$ cat src/rtl/encoder_pkg.sv
// Shared types, widths and the priority-encode helper for the 8-to-3 encoder.
package encoder_pkg;

    localparam int unsigned REQ_W  = 8;
    localparam int unsigned CODE_W = 3;
    localparam int unsigned CNT_W  = 8;

    typedef enum logic [1:0] {
        IDLE    = 2'd0,
        HOLD    = 2'd1,
        RELEASE = 2'd2
    } state_t;

    // Index of the highest set bit; returns 0 for an all-zero vector.
    function automatic logic [CODE_W-1:0] prio_encode(input logic [REQ_W-1:0] v);
        logic [CODE_W-1:0] idx;
        idx = '0;
        for (int unsigned i = 0; i < REQ_W; i++) begin
            if (v[i]) begin
                idx = CODE_W'(i);
            end
        end
        return idx;
    endfunction

    // True when two or more request bits are set.
    function automatic logic is_multi(input logic [REQ_W-1:0] v);
        return ($countones(v) > 1);
    endfunction

endpackage

$ cat src/rtl/sync_nff.sv
// Multi-stage flop synchronizer for asynchronous level inputs.
module sync_nff #(
    parameter int unsigned WIDTH  = 8,
    parameter int unsigned STAGES = 2
) (
    input  logic             clk,
    input  logic             rst_n,
    input  logic [WIDTH-1:0] d,
    output logic [WIDTH-1:0] q
);

    logic [WIDTH-1:0] stage_q [STAGES];

    // Shift chain; synchronous clear of every stage.
    always_ff @(posedge clk) begin
        if (!rst_n) begin
            for (int i = 0; i < int'(STAGES); i++) begin
                stage_q[i] <= '0;
            end
        end else begin
            stage_q[0] <= d;
            for (int i = 1; i < int'(STAGES); i++) begin
                stage_q[i] <= stage_q[i-1];
            end
        end
    end

    assign q = stage_q[STAGES-1];

endmodule

$ cat src/rtl/priority_encoder_8to3.sv
// Synchronized 8-input priority encoder with capture/ack handshake and event counter.
module priority_encoder_8to3
    import encoder_pkg::*;
#(
    parameter int unsigned SYNC_STAGES = 2
) (
    input  logic              clk,
    input  logic              rst_n,
    input  logic [REQ_W-1:0]  req,
    input  logic              ack,
    output logic [CODE_W-1:0] code,
    output logic              valid,
    output logic              multi,
    output logic              none,
    output logic [CNT_W-1:0]  evt_count
);

    logic [REQ_W-1:0] sreq;
    state_t           state;

    sync_nff #(
        .WIDTH  (REQ_W),
        .STAGES (SYNC_STAGES)
    ) u_sync (
        .clk   (clk),
        .rst_n (rst_n),
        .d     (req),
        .q     (sreq)
    );

    // Combinational view of the synchronized request vector.
    assign none = (sreq == '0);

    // Capture FSM: IDLE captures, HOLD waits for ack, RELEASE waits for the switch to drop.
    always_ff @(posedge clk) begin
        if (!rst_n) begin
            state     <= IDLE;
            code      <= '0;
            valid     <= 1'b0;
            multi     <= 1'b0;
            evt_count <= '0;
        end else begin
            case (state)
                IDLE: begin
                    if (!none) begin
                        state <= HOLD;
                        code  <= prio_encode(sreq);
                        multi <= is_multi(sreq);
                        valid <= 1'b1;
                    end
                end
                HOLD: begin
                    if (ack) begin
                        state     <= RELEASE;
                        valid     <= 1'b0;
                        multi     <= 1'b0;
                        evt_count <= evt_count + CNT_W'(1);
                    end
                end
                RELEASE: begin
                    if (none) begin
                        state <= IDLE;
                    end
                end
                default: begin
                    state <= IDLE;
                    valid <= 1'b0;
                    multi <= 1'b0;
                end
            endcase
        end
    end

endmodule

$ cat config.mk
export PLATFORM = asap7
export DESIGN_NAME = priority_encoder_8to3
export DESIGN_NICKNAME = d
export VERILOG_FILES = /design/src/rtl/encoder_pkg.sv /design/src/rtl/sync_nff.sv /design/src/rtl/priority_encoder_8to3.sv
export SDC_FILE = /design/constraint.sdc
export NUM_CORES = 1
export LEC_CHECK = 0
export BUFFER_PORTS_ARGS = -buffer_cell BUFx2_ASAP7_75t_R
export CAP_MARGIN = 20
export CORE_MARGIN = 1
export CORE_UTILIZATION = 55
export CORNER = BC
export DETAILED_ROUTE_END_ITERATION = 10
export GPL_TIMING_DRIVEN = 0
export PLACE_DENSITY_LB_ADDON = 0.08
export SYNTH_ARGS = -nofsm -noshare
export SYNTH_HDL_FRONTEND = slang
export SYNTH_HIERARCHICAL = 1
export SYNTH_MINIMUM_KEEP_SIZE = 0
export SYNTH_SLANG_ARGS = --single-unit
$ cat constraint.sdc
# times in ps, capacitances in fF
create_clock -name clk -period 240 [get_ports clk]
set_input_delay 48 -clock clk [delete_from_list [all_inputs] [get_ports clk]]
set_output_delay 48 -clock clk [all_outputs]
set_load 1 [all_outputs]
### Yosys cells after proc, flatten, opt, wreduce, memory -nomap -nowiden

Memory sizes are Yosys's and may differ from the RTL's.
Index checks and enable logic that the tools add are counted.

* register bits after elaboration: 15
* bits in writable memories: 16
* bits of input ports: 11
* output and inout port bits: 14
* word-level logic and storage cells: 50
* memories kept: 1

* add/subtract/negate cells: 8
* $lt $le $gt $ge: 1
* eq/ne operators: 5
* muxes and demuxes: 20
* bitwise gates (word level): 4
* reduce and logical (&&, ||, !) cells: 6

Memory list
* u_sync.stage_q: words 2, bits a word 8, rd ports 2, clocked after Yosys merged registers in 0, wr ports 2, RTL line sync_nff.sv:12 `logic [WIDTH-1:0] stage_q [STAGES];`

Operators with widths (number)
* 2-to-1 mux 3 bit: 6
* 2-to-1 mux 8 bit: 2
* adder 1 x 1 -> 2 bit: 4
* adder 8 x 1 -> 8 bit (second input constant): 1
* zero test 8 bit: 1
* adder 2 x 2 -> 3 bit: 2
* 2-to-1 mux 1 bit: 6
* 2-to-1 mux 2 bit: 3
* != test 2 bit (second input constant): 3
* one-hot mux 1 bit (3 select lines): 2
* one-hot mux 2 bit (3 select lines): 1
* AND reduction 3 bit: 2
* adder 3 x 3 -> 4 bit: 1
* greater-than comparator 4 x 1 -> 1 bit (second input constant): 1
* AND reduction 2 bit: 2
* == test 2 x 1 -> 1 bit (second input constant): 1
* == test 2 bit (second input constant): 1
* zero test 2 bit: 1
* inverter 1 bit: 2
* OR 1 bit: 2

### Logic depth before layout (Yosys ltp)

Gate-level depths: netlist (run 1).

* depth after elaboration: 7
* depth in mapped cells: 7
* depth with buffers taken out: 6

### Cells and area by module

The synthesis (run 1) kept the hierarchy.

Modules (own cells, without submodules)
* priority_encoder_8to3: times used 1, cells each 97, area each 11.518 um^2, seq. area each 4.374 um^2
* sync_nff: times used 1, cells each 57, area each 8.194 um^2, seq. area each 4.666 um^2

### Worst setup path after synthesis (run 1)

OpenSTA, ideal clock, no wires.

* kind: register to register
* from: memory u_sync.stage_q[1][1], in the netlist u_sync/stage_q[0][9]
* to: register multi
* setup time: 10.1 ps
* arrival: 166.2 ps
* required time: 229.9 ps
* slack: 63.7 ps
* stages on the path, launching flop included: 8
* buffers on the path: 1
* clock period less this slack: 176.3 ps
* cells stage by stage: DFFHQNx1 -> INVx1 -> BUFx2 -> OR4x1 -> OR2x2 -> AND2x2 -> AO21x1 -> OA211x2

RTL lines
* start: declaration: RTL line sync_nff.sv:12
* end signal: assignment: RTL line priority_encoder_8to3.sv:48 `multi <= is_multi(sreq);`
* end: declaration: RTL line priority_encoder_8to3.sv:13 `output logic multi,`

==> out/results.tsv, run 1 <==
stage	metric	value	unit
clocking	clk buf depth	2	
timing	f_max	4500	MHz
route	Final ANT Viol Nets	0	
critical_path	Startpoint Class	register	
synthesis	Synth Area per Inst	0.128	sq um
route	Routed M2 length	97	um
min_path	hold path depth	2	
power_and_ir_drop	LEAKAGE	15.8	nW
critical_path	Worst EP arrival	174	ps
route	drt pass-1 iters	2	
power_and_ir_drop	Pwr per Cell Area	17800	nW/um^2
route	via count	1188	
place	Placed Cells	220	
route	top layer in use	M5	
floorplan	DIE AREA	63.8	sq um
clocking	cts hold-fix bufs	0	
route	drt total wl	257	um
finish	Final nets	196	
clocking	# clock sinks	31	
clocking	htree depth	2	
clocking	latest clock arrival within the worst-skew pair	36	ps
finish	Layout area overhead	18.9	%
timing	Final WS setup	18.0	ps
critical_path	CP Max Fanout	6	
global_routing	total gr overflow	0	
clocking	post-CTS sizing	0	
route	initial DRC count	8	
min_path	Tightest Hold Check Type	input pin to register	
timing	Setup TNS Final	0	ps
clocking	CTS tree	built	
route	M4 wire len	21	um
timing	RSZ-0062 raised after global routing	false	
finish	Final Cell Area	23.4	sq um
floorplan	IO Pins	25	
finish	Final Non-Filler Cells	228	
floorplan	Initial Util	58.5	%
job	Max Cap Viol	0	
timing	max_slew headroom	87.7	%
finish	layout cell share with drive strength beyond 1	44.6	%
outcome	status	finished clean	
critical_path	r2r endpoint	multi$_SDFFE_PN0P_	
min_path	Hold Startpoint	req[4]	
timing	hold slack	20.6	ps
route	vias per inst	5.21	
timing	fin crit share	92.5	%
floorplan	Placeable Area	33.7	sq um
floorplan	Die Width	7.99	um
synthesis	net count after synthesis	165	
critical_path	RR Startpoint	u_sync/stage_q[0][11]$_SDFF_PN0_	
critical_path	R2R depth	7	
timing	skew final	2.71	ps
timing	final-report max-slew violation count	0	
finish	number of antenna diodes	0	
critical_path	Setup CP Type	register to output pin	
clocking	post-CTS setup-driven buffer insertion count	0	
min_path	hold endpoint	u_sync/stage_q[0][4]$_SDFF_PN0_	
timing	Worst Tran Pin Value	39.3	ps
power_and_ir_drop	Max VDD drop	0.00432	V
place	final RePlAce weighted congestion	0.476	
place	Placement Cell Area	22.7	sq um
clocking	Root Driver	BUFx2	
floorplan	Row Count	21	
clocking	cts bufs inserted	5	
clocking	clock transition at the registers of the reported paths	21	ps
synthesis	number of synthesized register bits	31	
place	input/output buffers	24	
critical_path	Req. time, crit path	192	ps
critical_path	R2R Setup Slk	59	ps
route	DR DRC count	0	
critical_path	Worst Setup End Kind	output pin	
synthesis	Ys Warns	33	
timing	Final setup viols	0	
route	DR WL M3	121	um
global_routing	number of global-route vias before repair	1189	
global_routing	All-Layer GR Usage	5.44	%
route	wire length per cell	1.13	um
global_routing	largest net degree at the start of global routing	14	
floorplan	die outline height	7.99	um
timing	fin crit period	222	ps
synthesis	Mapped Cells	154	
synthesis	Synth cell types	24	
timing	Final Hold Violating Endpoints	0	
place	dpl hpwl	206	um
global_routing	first-pass GRT wire length	452	um
synthesis	post-synthesis sequential area ratio	45.9	%
synthesis	Synth Cell Area	19.7	sq um
place	Placement Setup Slack	55.9	ps
[cell usage in the layout, fill, tap and decap left out, drive strengths merged]
master	instances
NAND2	4
OA211	2
AO21	8
AND3	8
INV	37
OR4	4
AOI21	2
BUF	42
XNOR2	3
OR3	6
OAI21	2
OA21	6
OR2	4
AND2	23
XOR2	1
OR5	1
DFFHQN	31
MAJ	2
[Yosys cell counts (all sizes together)]
master / count / share of area (%)
INV: 37 / 8.2
DFFHQN: 31 / 46
AND2: 23 / 13
BUF: 10 / 4.7
AND3: 8 / 3.6
AO21: 8 / 3.6
OA21: 6 / 3.1
OR3: 6 / 3.0
NAND2: 4 / 1.8
OR2: 4 / 1.9
OR4: 4 / 2.1
XNOR2: 3 / 2.6
AOI21: 2 / 1.2
MAJ: 2 / 1.3
OA211: 2 / 1.2
OAI21: 2 / 1.2
OR5: 1 / 0.59
XOR2: 1 / 0.81
[routing by layer]
layer / global-route usage, % / up-vias
M1: - / 522
M7: 0 / -
M2: 10.5 / 596
M4: 3.30 / 20
M3: 10.2 / 50
M5: 2.99 / 0
M6: 0 / 0
[through the flow]
step,utilization [%],power (mW)
3_3_place_gp,67.4,0.294
4_1_cts,69.6,0.421
6_report,69.6,0.418
3_5_place_dp,67.4,0.295
5_1_grt,69.6,0.430
2_1_floorplan,-,0.279
[layout make-up]
cell class                      count  area (sq um)
Buffer                             10         0.919
Sequential cell                    31          9.04
Inverter                           37          1.62
Tap cell                           42          1.22
Clock buffer                        8         0.744
Timing Repair Buffer               24          1.75
Fill cell                         197          10.2
Multi-Input combinational cell     76          8.14
[worst max-delay path, cell delays in order, from the launching register on]
cell and delay, ps:
DFFHQNx1 38, INVx1 6, BUFx2 18, OR4x1 31
OR2x2 23, INVx1 7, BUFx2 13
[kinds of logic (layout without fill, tap and decap cells)]
logic type	after synthesis	in the layout	share of synthesized area, %
buffers and inverters	47	79	12.9
DFF	31	31	45.9
AOI/OAI and AO/OA	20	20	10.2
and+or+nand+nor	50	50	26.3
xor gates and xnor gates	4	4	3.40
adders and majority gates	2	2	1.33
[flip-flops by register name, summed over array words and instances, names as in the netlist]
register	count
code	3
evt_count	8
multi	1
state	2
u_sync/stage_q	16
valid	1
[where the power goes]
| group | switching (mW) | leakage, nW | internal (mW) |
|---|---|---|---|
| logic | 0.0312 | 10.3 | 0.0425 |
| clock network | 0.0639 | 0.533 | 0.0665 |
| registers | 0.00592 | 5.02 | 0.208 |
| total | 0.101 | 15.8 | 0.317 |
[worst max-delay path by stage]
stage | start | to | slack, ps
floorplan | u_sync/stage_q[0][9]$_SDFF_PN0_ | multi$_SDFFE_PN0P_ | 64
detailed placement | ack | evt_count[7]$_SDFFE_PN0P_ | 56
global placement | ack | evt_count[7]$_SDFFE_PN0P_ | 57
finish | u_sync/stage_q[0][11]$_SDFF_PN0_ | none | 18
global route | u_sync/stage_q[0][11]$_SDFF_PN0_ | none | 9
CTS | u_sync/stage_q[0][11]$_SDFF_PN0_ | none | 15
Note: power is estimated with default switching activity, not from simulation.
==> inputs of run 2 (changes only) <==
--- a/config.mk
+++ b/config.mk
@@ -10,7 +10,9 @@
 export CORE_MARGIN = 1
 export CORE_UTILIZATION = 55
 export CORNER = BC
+export CTS_BUF_LIST = BUFx8_ASAP7_75t_R
 export DETAILED_ROUTE_END_ITERATION = 10
+export GPL_ROUTABILITY_DRIVEN = 0
 export GPL_TIMING_DRIVEN = 0
 export PLACE_DENSITY_LB_ADDON = 0.08
 export SYNTH_ARGS = -nofsm -noshare
==> out/results.tsv, run 2 (synthesis results as in run 1) <==
stage	metric	value	unit	change
critical_path	critical path's slowest cell	DFFHQNx1		
min_path	Hold Startpoint	req[4]		
critical_path	RR Startpoint	u_sync/stage_q[0][11]$_SDFF_PN0_		
clocking	Root Driver	BUFx8		
critical_path	Setup CP Type	register to output pin		
finish	register with the most flip-flops	u_sync/stage_q		
power_and_ir_drop	final total power	0.455	mW	+8.9%
job	Max Cap Viol	0		unchanged
finish	most frequent cells in the layout	INVx1 (39), BUFx2 (33), DFFHQNx1 (31), AND2x2 (12), AND2x4 (11)		
power_and_ir_drop	LEAKAGE	16.1	nW	+1.9%
finish	Layout area overhead	20.3	%	
timing	RSZ-0062 raised after global routing	false		
global_routing	All-Layer GR Usage	5.43	%	-0.011 points
critical_path	CP Max Fanout	6		unchanged
outcome	status	finished clean		
clocking	post-CTS setup-driven buffer insertion count	0		unchanged
min_path	hold endpoint	u_sync/stage_q[0][4]$_SDFF_PN0_		
power_and_ir_drop	Pwr per Cell Area	19200	nW/um^2	+7.6%
critical_path	CP max stage delay	36	ps	-3 ps
clocking	clk buf depth	2		unchanged
clocking	# clock sinks	31		unchanged
finish	Core Util, Final	70.4	%	+0.82 points
finish	Final nets	196		unchanged
route	drt total wl	257	um	unchanged
critical_path	Worst Setup End Kind	output pin		
floorplan	Die Width	7.99	um	unchanged
critical_path	cell family with most CP delay	simple AND/OR/NAND/NOR gates		
finish	layout cell share with drive strength beyond 1	43.5	%	-1.1 points
critical_path	Startpoint Class	register		
clocking	cts hold-fix bufs	0		unchanged
timing	fin crit period	218	ps	-3.94 ps
timing	Setup TNS Final	0	ps	unchanged
critical_path	r2r endpoint	multi$_SDFFE_PN0P_		
finish	max reg flops	16		unchanged
timing	Worst Tran Pin Value	39.2	ps	-0.0412 ps
route	via count	1193		+0.42%
floorplan	Row Count	21		unchanged
critical_path	R2R depth	7		unchanged
timing	Final Hold Violating Endpoints	0		unchanged
clocking	htree depth	2		unchanged
global_routing	first-pass GRT wire length	448	um	-0.88%
global_routing	total gr overflow	0		unchanged
min_path	hold path depth	2		unchanged
place	dpl hpwl	206	um	unchanged
timing	f_max	4590	MHz	+1.8%
critical_path	WP buf/inv	4		unchanged
floorplan	IO Pins	25		unchanged
clocking	clock transition at the registers of the reported paths	10	ps	-10 ps
route	wire length per cell	1.13	um	unchanged
floorplan	Placeable Area	33.7	sq um	unchanged
place	input/output buffers	24		unchanged
route	initial DRC count	5		-3
critical_path	Req. time, crit path	192	ps	about the same
finish	commonest non-fill, non-tap cell in the layout	INVx1		
route	drt pass-1 iters	2		unchanged
clocking	latest clock arrival within the worst-skew pair	35	ps	about the same
clocking	CTS tree	built		
route	Final ANT Viol Nets	0		unchanged
floorplan	Initial Util	58.5	%	unchanged
critical_path	R2R Setup Slk	60	ps	about the same
critical_path	worst-path cell chain	INVx1 -> BUFx2 -> OR4x1 -> OR2x2 -> INVx1 -> BUFx2		
power_and_ir_drop	Max VDD drop	0.00451	V	+4.4%
finish	number of antenna diodes	0		unchanged
timing	fin crit share	90.9	%	-1.6 points
route	vias per inst	5.23		+0.42%
clocking	cts bufs inserted	5		unchanged
finish	fillcell total	195		-1.0%
floorplan	die outline height	7.99	um	unchanged
floorplan	DIE AREA	63.8	sq um	unchanged
timing	Final setup viols	0		unchanged
clocking	post-CTS sizing	0		unchanged
timing	hold slack	23.8	ps	+3.17 ps
global_routing	largest net degree at the start of global routing	14		unchanged
timing	final-report max-slew violation count	0		unchanged
critical_path	Worst EP arrival	170	ps	-4 ps
route	DR DRC count	0		unchanged
finish	Regs by FF count	u_sync/stage_q (16), evt_count (8), code (3)		
min_path	Tightest Hold Check Type	input pin to register		
timing	skew final	1.39	ps	-1.31 ps
global_routing	number of global-route vias before repair	1186		-0.25%
timing	max_slew headroom	87.7	%	about the same
[run 2: worst max-delay path by stage]
| stage | cells past startpoint | from | slack [ps] | endpoint |
|---|---|---|---|---|
| final | 6 | u_sync/stage_q[0][11]$_SDFF_PN0_ | 22 | none |
| after global routing | 6 | u_sync/stage_q[0][11]$_SDFF_PN0_ | 15 | none |
| after CTS | 6 | u_sync/stage_q[0][11]$_SDFF_PN0_ | 21 | none |
| after detailed placement | 6 | ack | 56 | evt_count[7]$_SDFFE_PN0P_ |
| after global placement | 6 | ack | 57 | evt_count[7]$_SDFFE_PN0P_ |
| after floorplan | 7 | u_sync/stage_q[0][9]$_SDFF_PN0_ | 64 | multi$_SDFFE_PN0P_ |
[run 2: power by group]
group / switching (mW) / internal (mW) / total (mW)
Clock: 0.0683 / 0.0973 / 0.166
Sequential: 0.00592 / 0.210 / 0.216
Combinational: 0.0312 / 0.0425 / 0.0737
[run 2: layout make-up]
cell class	count	area (sq um)	share of cell area, %
clock inverter	3	0.146	0.615
tap	42	1.22	5.17
sequential	31	9.04	38.1
multi-input combinational	76	8.14	34.3
inverter	37	1.62	6.83
timing repair buffer	24	1.75	7.38
clock buffer	5	0.875	3.69
buffer	10	0.919	3.87
[run 2: per-layer routing]
| layer | GRT usage [%] | part of all wire (%) | wire (um) |
|---|---|---|---|
| M3 | 10.2 | 47 | 121 |
| M6 | 0 | 0 | 0 |
| M5 | 2.79 | 5.8 | 15 |
| M2 | 10.2 | 38 | 97 |
| M7 | 0 | 0 | 0 |
| M4 | 3.68 | 8.6 | 22 |
[run 2: worst reg2reg max path, delay by kind of cell, from the launching register on]
family                 cells  stage delay, ps
buffers and inverters      2              24
AND/OR/NAND/NOR            3              75
flip-flops                 1              36
AO/OA/AOI/OAI              2              41
[run 2: through the flow]
step	instances	worst slack (ps)	cell area, sq um
global placement	220	56.7	22.7
CTS	228	20.6	23.7
finish	228	21.9	23.7
floorplan	154	63.7	19.7
global route	228	15.4	23.7
detailed placement	220	55.9	22.7
==> inputs of run 3 (changes only) <==
--- a/config.mk
+++ b/config.mk
@@ -17,6 +17,4 @@
 export PLACE_DENSITY_LB_ADDON = 0.08
 export SYNTH_ARGS = -nofsm -noshare
 export SYNTH_HDL_FRONTEND = slang
-export SYNTH_HIERARCHICAL = 1
-export SYNTH_MINIMUM_KEEP_SIZE = 0
 export SYNTH_SLANG_ARGS = --single-unit
==> constraint.sdc (replaced) <==
# times in ps, capacitances in fF
create_clock -name clk -period 230 [get_ports clk]
set_input_delay 46 -clock clk [delete_from_list [all_inputs] [get_ports clk]]
set_output_delay 46 -clock clk [all_outputs]
set_load 1 [all_outputs]
==> out/results.tsv, run 3 <==
stage	metric	value	unit	change
outcome	status	finished clean		
finish	register area	9.04	sq um	unchanged
timing	f_max	4930	MHz	
finish	fillcell total	165		-15%
job	Max Cap Viol	0		unchanged
finish	max reg flops	16		unchanged
place	Placement Cell Area	21.1	sq um	-7.0%
critical_path	critical path's slowest cell	DFFHQNx1		
global_routing	number of global-route vias before repair	1121		-5.5%
synthesis	Synth Cell Area	18.2	sq um	-7.8%
floorplan	Row Count	20		-4.8%
synthesis	net count after synthesis	148		-10%
synthesis	top-count cell post-synth	DFFHQNx1		
timing	max_slew headroom	86.7	%	-1.1 points
place	input/output buffers	24		unchanged
critical_path	Req. time, crit path	184	ps	-8 ps
global_routing	All-Layer GR Usage	5.86	%	+0.43 points
floorplan	Placeable Area	30.6	sq um	-9.1%
synthesis	post-synthesis sequential area ratio	49.7	%	+3.9 points
synthesis	Mapped Cells	137		-11%
place	dpl hpwl	201	um	-2.6%
finish	Core Util, Final	72.5	%	+2.1 points
timing	Final setup viols	0		unchanged
clocking	clock transition at the registers of the reported paths	11	ps	about the same
clocking	latest clock arrival within the worst-skew pair	35	ps	about the same
finish	Multi-input gate area	7.79	sq um	-4.3%
finish	commonest non-fill, non-tap cell in the layout	DFFHQNx1		
timing	skew final	1.42	ps	+0.0230 ps
clocking	post-CTS setup-driven buffer insertion count	0		unchanged
global_routing	total gr overflow	0		unchanged
synthesis	most frequent cells after synthesis	DFFHQNx1 (31), INVx1 (26), AND2x2 (23)		
timing	fin crit share	88.2	%	
finish	Layout area overhead	22.1	%	
power_and_ir_drop	Pwr per Cell Area	21600	nW/um^2	+13%
critical_path	Startpoint Class	register		
critical_path	CP max stage delay	52	ps	+16 ps
floorplan	Initial Util	59.4	%	+0.85 points
route	wire length per cell	1.19	um	+5.3%
finish	number of antenna diodes	0		unchanged
synthesis	Ys Warns	1		-97%
synthesis	cell type with the largest total area after synthesis	DFFHQNx1		
synthesis	Synth top area share	49.7	%	+3.9 points
critical_path	Worst EP arrival	157	ps	-13 ps
clocking	Root Driver	BUFx8		
critical_path	worst-path cell chain	AND4x1 -> AND2x2 -> BUFx2		
synthesis	Synth cell types	24		unchanged
timing	RSZ-0062 raised after global routing	false		
synthesis	ys async rst share	0	%	unchanged
finish	Final Cell Area	22.2	sq um	-6.3%
timing	hold slack	21.5	ps	-2.24 ps
timing	final-report max-slew violation count	0		unchanged
critical_path	Worst Setup End Kind	output pin		
floorplan	DIE AREA	60.0	sq um	-5.8%
finish	Regs by FF count	u_sync.stage_q (16), evt_count (8), code (3)		
synthesis	synth top area cells	DFFHQNx1 (50%), AND2x2 (11%), INVx1 (6.3%)		
synthesis	Synth Area per Inst	0.133	sq um	+3.7%
timing	Final Hold Violating Endpoints	0		unchanged
clocking	# clock sinks	31		unchanged
floorplan	Die Width	7.75	um	-3.0%
route	DR DRC count	0		unchanged
critical_path	CP Max Fanout	5		-1
power_and_ir_drop	Max VDD drop	0.0150	V	+230%
timing	Setup TNS Final	0	ps	unchanged
clocking	cts bufs inserted	5		unchanged
timing	fin crit period	203	ps	
clocking	cts hold-fix bufs	0		unchanged
clocking	CTS tree	built		
critical_path	worst setup path startpoint	u_sync.stage_q[0][11]$_SDFF_PN0_		
global_routing	first-pass GRT wire length	438	um	-2.2%
route	drt total wl	248	um	-3.5%
power_and_ir_drop	LEAKAGE	13.9	nW	-14%
critical_path	RR Startpoint	evt_count[2]$_SDFFE_PN0P_		
route	vias per inst	5.27		+0.68%
floorplan	IO Pins	25		unchanged
min_path	Tightest Hold Check Type	input pin to register		
synthesis	number of synthesized register bits	31		unchanged
finish	most frequent cells in the layout	DFFHQNx1 (31), BUFx2 (27), INVx1 (26), AND2x2 (23)		
route	initial DRC count	20		+15
critical_path	Setup CP Type	register to output pin		
route	drt pass-1 iters	2		unchanged
route	Final ANT Viol Nets	0		unchanged
clocking	clk buf depth	2		unchanged
finish	Final nets	179		-8.7%
min_path	Hold Startpoint	req[4]		
clocking	post-CTS sizing	0		unchanged
route	via count	1101		-7.7%
global_routing	largest net degree at the start of global routing	12		-2
synthesis	ys flop type	DFFHQNx1		
timing	Worst Tran Pin Value	42.7	ps	+3.47 ps
finish	layout cell share with drive strength beyond 1	43.2	%	-0.35 points
finish	register with the most flip-flops	u_sync.stage_q		
clocking	htree depth	2		unchanged
floorplan	die outline height	7.75	um	-3.0%
run 3: cell families (layout without fill, tap and decap cells):
| family | count (synthesis) | after routing | synth area share (%) |
|---|---|---|---|
| adders and majority gates | 2 | 2 | 1.44 |
| xor gates and xnor gates | 5 | 5 | 4.49 |
| DFF | 31 | 31 | 49.7 |
| and+or+nand+nor | 49 | 49 | 24.8 |
| AOI/OAI and AO/OA | 21 | 21 | 12.1 |
| buffers and inverters | 29 | 61 | 7.46 |
run 3: per-stage QoR:
step | worst slack, ps | cells | total power [mW]
after CTS | 26.6 | 209 | 0.484
after global placement | 42.9 | 201 | 0.301
after global routing | 23.1 | 209 | 0.492
after detailed placement | 41.5 | 201 | 0.302
after floorplan | 51.0 | 137 | 0.286
final | 27.0 | 209 | 0.481
run 3: area by class of cell:
cell class                      count  share of cell area [%]
Inverter                           26                    5.12
Timing Repair Buffer               24                    7.88
Tap cell                           40                    5.25
Sequential cell                    31                    40.7
Clock inverter                      3                    1.05
Clock buffer                        5                    3.94
Multi-Input combinational cell     77                    35.1
Buffer                              3                   0.985
run 3: path summary, 6_finish.rpt:
check,endpoint,slack (ps),cells past startpoint
worst max-delay path,none,27,3
worst min-delay path,u_sync.stage_q[0][4]$_SDFF_PN0_,22,2
worst max register to register,evt_count[7]$_SDFFE_PN0P_,45,5
worst min register to register,u_sync.stage_q[0][13]$_SDFF_PN0_,41,2
run 3: power by group:
part | internal (mW) | switching [mW]
logic | 0.0383 | 0.0297
clock network | 0.105 | 0.0795
registers | 0.219 | 0.00877
total | 0.363 | 0.118
run 3: layer usage:
layer / global-route usage, % / wire, um / up-vias
M6: 0 / 0 / 0
M4: 4.13 / 27 / 14
M1: - / - / 491
M7: 0 / 0 / -
M2: 10.8 / 91 / 549
M3: 11.3 / 117 / 47
M5: 2.79 / 12 / 0
run 3: critical path: cells and delay by family (launching register included):
kind                   cells  cell delay, ps
DFF                        1              52
buffers and inverters      1              14
and+or+nand+nor            2              55
